--- src/rtl/spiker_writer_pkg.sv ---
// Shared types and sizing helpers for the spiker_writer return-path packer.
package spiker_writer_pkg;

  typedef enum logic [1:0] {
    ST_IDLE  = 2'd0,
    ST_WRITE = 2'd1,
    ST_DONE  = 2'd2
  } state_e;

  // Number of register words needed to hold n_spikes bits.
  function automatic int unsigned n_words(input int unsigned n_spikes, input int unsigned width);
    return (n_spikes + width - 1) / width;
  endfunction

  // Index width that still yields one bit for a single-word bank.
  function automatic int unsigned idx_w(input int unsigned n);
    return (n > 1) ? $clog2(n) : 1;
  endfunction

endpackage

--- src/rtl/spiker_writer_if.sv ---
// Core-side result handshake plus register-file write bus of spiker_writer.
interface spiker_writer_if #(
  parameter int unsigned WIDTH    = 32,
  parameter int unsigned N_SPIKES = 784
) ();
  import spiker_writer_pkg::*;

  localparam int unsigned N_WORDS = n_words(N_SPIKES, WIDTH);
  localparam int unsigned IW      = idx_w(N_WORDS);
  localparam int unsigned CW      = $clog2(N_SPIKES + 1);

  logic                spk_valid_i;
  logic                spk_ready_o;
  logic [N_SPIKES-1:0] spk_data_i;
  logic                abort_i;
  logic                wr_valid_o;
  logic                wr_ready_i;
  logic [IW-1:0]       wr_idx_o;
  logic [WIDTH-1:0]    wr_data_o;
  logic                busy_o;
  logic                done_o;
  logic [CW-1:0]       spike_count_o;

  // Writer side.
  modport master (
    input  spk_valid_i, spk_data_i, abort_i, wr_ready_i,
    output spk_ready_o, wr_valid_o, wr_idx_o, wr_data_o, busy_o, done_o, spike_count_o
  );

  // Core / register-file side.
  modport slave (
    output spk_valid_i, spk_data_i, abort_i, wr_ready_i,
    input  spk_ready_o, wr_valid_o, wr_idx_o, wr_data_o, busy_o, done_o, spike_count_o
  );

endinterface

--- src/rtl/spiker_popcount.sv ---
// Combinational population count of one WIDTH-bit word.
module spiker_popcount #(
  parameter int unsigned WIDTH = 32
) (
  input  logic [WIDTH-1:0]           data,
  output logic [$clog2(WIDTH+1)-1:0] count
);

  localparam int unsigned PW = $clog2(WIDTH + 1);

  always_comb begin
    count = '0;
    for (int i = 0; i < int'(WIDTH); i++) begin
      count = count + PW'(data[i]);
    end
  end

endmodule

--- src/rtl/spiker_writer.sv ---
// Packs one spike result vector into consecutive register words.
// Optional spike counting is enabled by defining SPIKER_WRITER_POPCOUNT_EN.
module spiker_writer
  import spiker_writer_pkg::*;
#(
  parameter int unsigned WIDTH    = 32,
  parameter int unsigned N_SPIKES = 784
) (
  input  logic           clk_i,
  input  logic           rst_i,
  spiker_writer_if.master bus
);

  localparam int unsigned N_WORDS = n_words(N_SPIKES, WIDTH);
  localparam int unsigned IW      = idx_w(N_WORDS);
  localparam int unsigned SW      = N_WORDS * WIDTH;
  localparam int unsigned CW      = $clog2(N_SPIKES + 1);

  state_e          state_q, state_d;
  logic [SW-1:0]   shadow_q, shadow_d;
  logic [IW-1:0]   idx_q, idx_d;

`ifdef SPIKER_WRITER_POPCOUNT_EN
  localparam int unsigned PW = $clog2(WIDTH + 1);

  logic [CW-1:0] count_q, count_d;
  logic [PW-1:0] word_pop;

  spiker_popcount #(.WIDTH(WIDTH)) u_popcount (
    .data  (shadow_q[WIDTH-1:0]),
    .count (word_pop)
  );
`endif

  // Next-state and datapath update; abort wins over the last-word transition.
  always_comb begin
    state_d  = state_q;
    shadow_d = shadow_q;
    idx_d    = idx_q;
`ifdef SPIKER_WRITER_POPCOUNT_EN
    count_d  = count_q;
`endif
    case (state_q)
      ST_IDLE: begin
        if (bus.spk_valid_i) begin
          shadow_d = SW'(bus.spk_data_i);
          idx_d    = '0;
`ifdef SPIKER_WRITER_POPCOUNT_EN
          count_d  = '0;
`endif
          state_d  = ST_WRITE;
        end
      end
      ST_WRITE: begin
        if (bus.wr_ready_i) begin
          shadow_d = shadow_q >> WIDTH;
          idx_d    = idx_q + IW'(1);
`ifdef SPIKER_WRITER_POPCOUNT_EN
          count_d  = count_q + CW'(word_pop);
`endif
          if (idx_q == IW'(N_WORDS - 1)) begin
            state_d = ST_DONE;
          end
        end
        if (bus.abort_i) begin
          state_d = ST_IDLE;
        end
      end
      ST_DONE: state_d = ST_IDLE;
      default: state_d = ST_IDLE;
    endcase
  end

  always_ff @(posedge clk_i) begin
    if (rst_i) begin
      state_q  <= ST_IDLE;
      shadow_q <= '0;
      idx_q    <= '0;
`ifdef SPIKER_WRITER_POPCOUNT_EN
      count_q  <= '0;
`endif
    end else begin
      state_q  <= state_d;
      shadow_q <= shadow_d;
      idx_q    <= idx_d;
`ifdef SPIKER_WRITER_POPCOUNT_EN
      count_q  <= count_d;
`endif
    end
  end

  // Every output is a register or a direct state decode.
  assign bus.spk_ready_o = (state_q == ST_IDLE);
  assign bus.wr_valid_o  = (state_q == ST_WRITE);
  assign bus.busy_o      = (state_q == ST_WRITE);
  assign bus.done_o      = (state_q == ST_DONE);
  assign bus.wr_idx_o    = idx_q;
  assign bus.wr_data_o   = shadow_q[WIDTH-1:0];

`ifdef SPIKER_WRITER_POPCOUNT_EN
  assign bus.spike_count_o = count_q;
`else
  assign bus.spike_count_o = '0;
`endif

endmodule
--- src/flat_wrapper.sv ---
// flat-port wrapper written by rule: the top's interface ports become plain ports
module spiker_writer_flat import spiker_writer_pkg::*;
#(
  parameter int unsigned WIDTH    = 32,
  parameter int unsigned N_SPIKES = 784
)
  (clk_i, rst_i, bus_spk_valid_i, bus_spk_data_i, bus_abort_i, bus_wr_ready_i, bus_spk_ready_o, bus_wr_valid_o, bus_wr_idx_o, bus_wr_data_o, bus_busy_o, bus_done_o, bus_spike_count_o);
  spiker_writer_if #(.WIDTH(WIDTH), .N_SPIKES(N_SPIKES)) bus_i ();
  input  logic clk_i;
  input  logic rst_i;
  input wire logic [$bits(bus_i.spk_valid_i)-1:0] bus_spk_valid_i;
  input wire logic [$bits(bus_i.spk_data_i)-1:0] bus_spk_data_i;
  input wire logic [$bits(bus_i.abort_i)-1:0] bus_abort_i;
  input wire logic [$bits(bus_i.wr_ready_i)-1:0] bus_wr_ready_i;
  output wire logic [$bits(bus_i.spk_ready_o)-1:0] bus_spk_ready_o;
  output wire logic [$bits(bus_i.wr_valid_o)-1:0] bus_wr_valid_o;
  output wire logic [$bits(bus_i.wr_idx_o)-1:0] bus_wr_idx_o;
  output wire logic [$bits(bus_i.wr_data_o)-1:0] bus_wr_data_o;
  output wire logic [$bits(bus_i.busy_o)-1:0] bus_busy_o;
  output wire logic [$bits(bus_i.done_o)-1:0] bus_done_o;
  output wire logic [$bits(bus_i.spike_count_o)-1:0] bus_spike_count_o;
  assign bus_i.spk_valid_i = bus_spk_valid_i;
  assign bus_i.spk_data_i = bus_spk_data_i;
  assign bus_i.abort_i = bus_abort_i;
  assign bus_i.wr_ready_i = bus_wr_ready_i;
  assign bus_spk_ready_o = bus_i.spk_ready_o;
  assign bus_wr_valid_o = bus_i.wr_valid_o;
  assign bus_wr_idx_o = bus_i.wr_idx_o;
  assign bus_wr_data_o = bus_i.wr_data_o;
  assign bus_busy_o = bus_i.busy_o;
  assign bus_done_o = bus_i.done_o;
  assign bus_spike_count_o = bus_i.spike_count_o;
  spiker_writer #(.WIDTH(WIDTH), .N_SPIKES(N_SPIKES)) u_core (.clk_i(clk_i), .rst_i(rst_i), .bus(bus_i));
endmodule
--- config.mk ---
export PLATFORM = asap7
export DESIGN_NAME = spiker_writer_flat
export DESIGN_NICKNAME = d
export VERILOG_FILES = /design/src/rtl/spiker_writer_pkg.sv /design/src/rtl/spiker_writer_if.sv /design/src/rtl/spiker_popcount.sv /design/src/rtl/spiker_writer.sv /design/src/flat_wrapper.sv
export SDC_FILE = /design/constraint.sdc
export NUM_CORES = 2
export LEC_CHECK = 0
export BUFFER_PORTS_ARGS = -buffer_cell BUFx3_ASAP7_75t_R
export CORE_MARGIN = 1
export CORE_UTILIZATION = 53
export CORNER = WC
export DETAILED_ROUTE_END_ITERATION = 8
export GPL_ROUTABILITY_DRIVEN = 0
export GPL_TIMING_DRIVEN = 0
export PLACE_DENSITY = 0.83
export SLEW_MARGIN = 20
export SYNTH_ARGS = -nofsm -noshare
export SYNTH_HDL_FRONTEND = slang
export SYNTH_SLANG_ARGS = --single-unit
--- constraint.sdc ---
# times in ps, capacitances in fF
create_clock -name clk_i -period 430 [get_ports clk_i]
set_input_delay 43 -clock clk_i [delete_from_list [all_inputs] [get_ports clk_i]]
set_output_delay 43 -clock clk_i [all_outputs]
set_load 2 [all_outputs]
==> impl_metrics.py <==
metrics = {
    "outcome": {
        "outcome": "finished with violations",
        "violations": "negative setup slack",
    },
    "logic_synthesis": {
        "synthDistinctLibCells": 22,
        "ys.flop_type": "DFFHQNx1",
        "synth.avg_cell_area_sq_um": 0.110,
        "async_flop_share_pct": 0,
        "yosys.area.top_type_share_pct": 34.4,
        "yosys_register_bits": 791,
        "yosysTopAreaCell": "DFFHQNx1",
        "yosys_warnings": 1,
        "synthCells": 6117,
        "synth_area_sq_um": 670,
        "yosys-top-cells-area": "DFFHQNx1 34%, AO21x1 20%, OA211x2 13%",
        "yosysSeqAreaShare_pct": 34.4,
    },
    "global_route": {
        "grt.total_usage_pct": 18.5,
        "grt_pass1_vias": 56767,
        "grt_pass1_wl_mm": 32.3,
        "grt_overflow_total": 0,
        "grt_max_degree": 23,
    },
    "power": {
        "power.density_nw_per_um2": 5790,
        "power.share.switching_pct": 26.7,
        "combPwrFrac_pct": 30.8,
        "clock_power_share_pct": 28.4,
        "p_total_w": 0.00488,
        "p_int_w": 0.00357,
        "leakage_nw": 11200,
        "vdd_ir_drop_max_v": 0.00341,
        "seqPwrFrac_pct": 40.8,
        "p_sw_w": 0.00130,
    },
    "finish": {
        "drive_above_1_share_pct": 51.2,
        "synthToLayoutAreaGrowth_pct": 25.8,
        "num-nets-final": 8674,
        "fillers": 6089,
        "num_antenna_cells": 0,
        "fin_util_pct": 67.1,
    },
    "detailed_routing": {
        "vias_per_cell": 7.72,
        "dr.pass1.iters": 4,
        "drc": 0,
        "ant_nets": 0,
        "drt_iter0_markers": 1650,
        "vias": 63717,
        "drt_wl_total_mm": 22.6,
        "post_drt_wl_per_cell_um": 2.74,
    },
    "die": {
        "start_util_pct": 53.4,
        "dieArea_sq_um": 1410,
        "boundaryPins": 840,
        "chipHeight_um": 37.6,
        "rows": 131,
        "die_x_um": 37.6,
        "core_area_sq_um": 1260,
    },
    "sta": {
        "drv_slew": 0,
        "max_freq_mhz": 1910,
        "min_period_ps": 523,
        "worstMarginPinSlew_ps": 147,
        "setup_violations": 794,
        "fin_ws_ps": -93.3,
        "hold_ws_ps": 8.90,
        "rsz0062_at_grt": "yes",
        "hold_violations": 0,
        "slew_headroom_pct": 53.9,
        "setup_tns_ps": -58252,
        "period_share_pct": 122,
        "finalClockSkew_ps": 17.9,
    },
    "clock_tree": {
        "cts_made_buffers": 47,
        "clockBufferDepth": 3,
        "htreeDepth": 2,
        "clk_latency_ps": 155,
        "cts_root_buffer": "BUFx8",
        "cts_num_sinks": 791,
        "cts_tree": "built",
        "path_clk_slew_ps": 25,
    },
    "hold_path": {
        "min_path_type": "in2reg",
    },
    "worst_setup_path": {
        "crit_path_end_kind": "register",
        "start_kind": "register",
        "crit_type": "reg2reg",
        "required_ps": 558,
        "worstPathArrival_ps": 651,
        "path_max_fanout": 10,
        "r2r_slack_ps": -93,
    },
    "place": {
        "io_buffers": 829,
        "post-dp-hpwl_mm": 16.7,
    },
    "flow_run": {
        "maxCapViolCount": 0,
    },
}
synth_stat cells (2+ instances only):
cell type  count
AND2x2        37
AND3x1       757
AND4x1         2
AND5x1         2
AO21x1      1508
AOI21x1        2
BUFx12f        3
BUFx2       1068
BUFx3        314
BUFx4f         6
BUFx6f         3
DFFHQNx1     791
INVx1        795
NAND2x2        2
OA211x2      753
OA21x2        66
OR3x1          2
OR4x1          2
layer usage:
layer  track usage [%]  up-vias  routed length (um)
M7               0.107        -                  13
M6              0.0661        6                  29
M5                5.67       36                1200
M4                7.11      898                4080
M3                37.3     6386               10500
M2                40.3    32812                6730
M1                   -    23579                   -
power by group through the flow:
stage	sequential [W]	clock, W	combinational [W]
5_1_grt	0.00200	0.00143	0.00155
4_1_cts	0.00199	0.00138	0.00147
6_report	0.00199	0.00139	0.00150
3_5_place_dp	0.00204	0	0.00133
2_1_floorplan	0.00204	0	0.00104
3_3_place_gp	0.00204	0	0.00132
cell usage in the layout (no fill, tap or decap), types with 2 or more instances in the layout:
| master | synthesis | final |
|---|---|---|
| BUFx4f | 6 | 36 |
| AND2x4 | 0 | 3 |
| INVx8 | 0 | 2 |
| AND4x1 | 2 | 2 |
| OR3x1 | 2 | 2 |
| BUFx6f | 3 | 18 |
| OA21x2 | 66 | 66 |
| BUFx2 | 1068 | 1879 |
| BUFx8 | 0 | 5 |
| BUFx24 | 0 | 3 |
| NAND2x2 | 2 | 2 |
| AO21x1 | 1508 | 1508 |
| INVx3 | 0 | 5 |
| AOI21x1 | 2 | 2 |
| AND5x1 | 2 | 2 |
| BUFx3 | 314 | 1166 |
| OR4x1 | 2 | 2 |
| TIELOx1 | 1 | 10 |
| BUFx10 | 0 | 10 |
| AND3x1 | 757 | 757 |
| INVx5 | 0 | 3 |
| OA211x2 | 753 | 753 |
| INVx1 | 795 | 792 |
| BUFx12f | 3 | 18 |
| AND2x2 | 37 | 34 |
| DFFHQNx1 | 791 | 791 |
| BUFx16f | 0 | 43 |
worst max-delay path: stages, from the launching register on:
cell and delay, ps:
DFFHQNx1 94, INVx2 23, BUFx6f 34, BUFx3 61, BUFx4f 60, BUFx2 54
AND3x1 58, AO21x1 36, OA211x2 41, BUFx2 28
cell type report:
cell class / instances / area (sq um) / share of cell area [%]
Tie cell: 10 / 0.437 / 0.0519
Buffer: 1390 / 111 / 13.2
Sequential cell: 791 / 231 / 27.3
Tap cell: 328 / 9.56 / 1.13
Timing Repair Buffer: 1714 / 139 / 16.4
Clock buffer: 76 / 19.3 / 2.29
Clock inverter: 10 / 1.21 / 0.143
Multi-Input combinational cell: 3136 / 298 / 35.3
Inverter: 795 / 34.9 / 4.14
worst paths after layout:
path,from,to,cells after the start
setup / recovery,u_core.state_q[0]$_SDFFE_PP0P_,u_core.shadow_q[256]$_SDFFE_PP0P_,9
hold / removal,bus_spk_data_i[137],u_core.shadow_q[137]$_SDFFE_PP0P_,4
setup reg to reg,u_core.state_q[0]$_SDFFE_PP0P_,u_core.shadow_q[256]$_SDFFE_PP0P_,9
hold reg to reg,u_core.shadow_q[771]$_SDFFE_PP0P_,u_core.shadow_q[771]$_SDFFE_PP0P_,3
logic make-up (layout without fill, tap and decap cells):
group / Yosys count / count (layout) / synth area share [%]
buf+inv: 2189 / 3985 / 21.2
flops: 791 / 791 / 34.4
xor+xnor: 1 / 1 / 0.0239
other cells: 1 / 10 / 0.00652
compound gates: 2330 / 2330 / 33.8
simple gates: 805 / 805 / 10.5
registers in the layout, indices dropped and copies added, names as in the netlist:
| signal | count |
|---|---|
| u_core.state_q | 2 |
| u_core.shadow_q | 784 |
| u_core.bus.wr_idx_o | 5 |
metrics by stage:
| step | setup WS [ps] | instance area (sq um) | instances |
|---|---|---|---|
| final | -93.3 | 844 | 8250 |
| after CTS | -91.9 | 842 | 8246 |
| after global routing | -104 | 844 | 8250 |
| after detailed placement | -150 | 753 | 7283 |
| after floorplan | 8.10 | 671 | 6126 |
| after global placement | -147 | 753 | 7283 |
repair_timing:
item | in CTS | in global routing
gates cloned | 5 | 0
hold buffers | 852 | 2
hold endpoints to repair | 785 | 2
pin swaps | 5 | 1
setup buffers | 24 | 2
gates resized for setup | 124 | 48
setup endpoints to repair | 795 | 794
No activity file was read; power rests on OpenSTA's default activity.
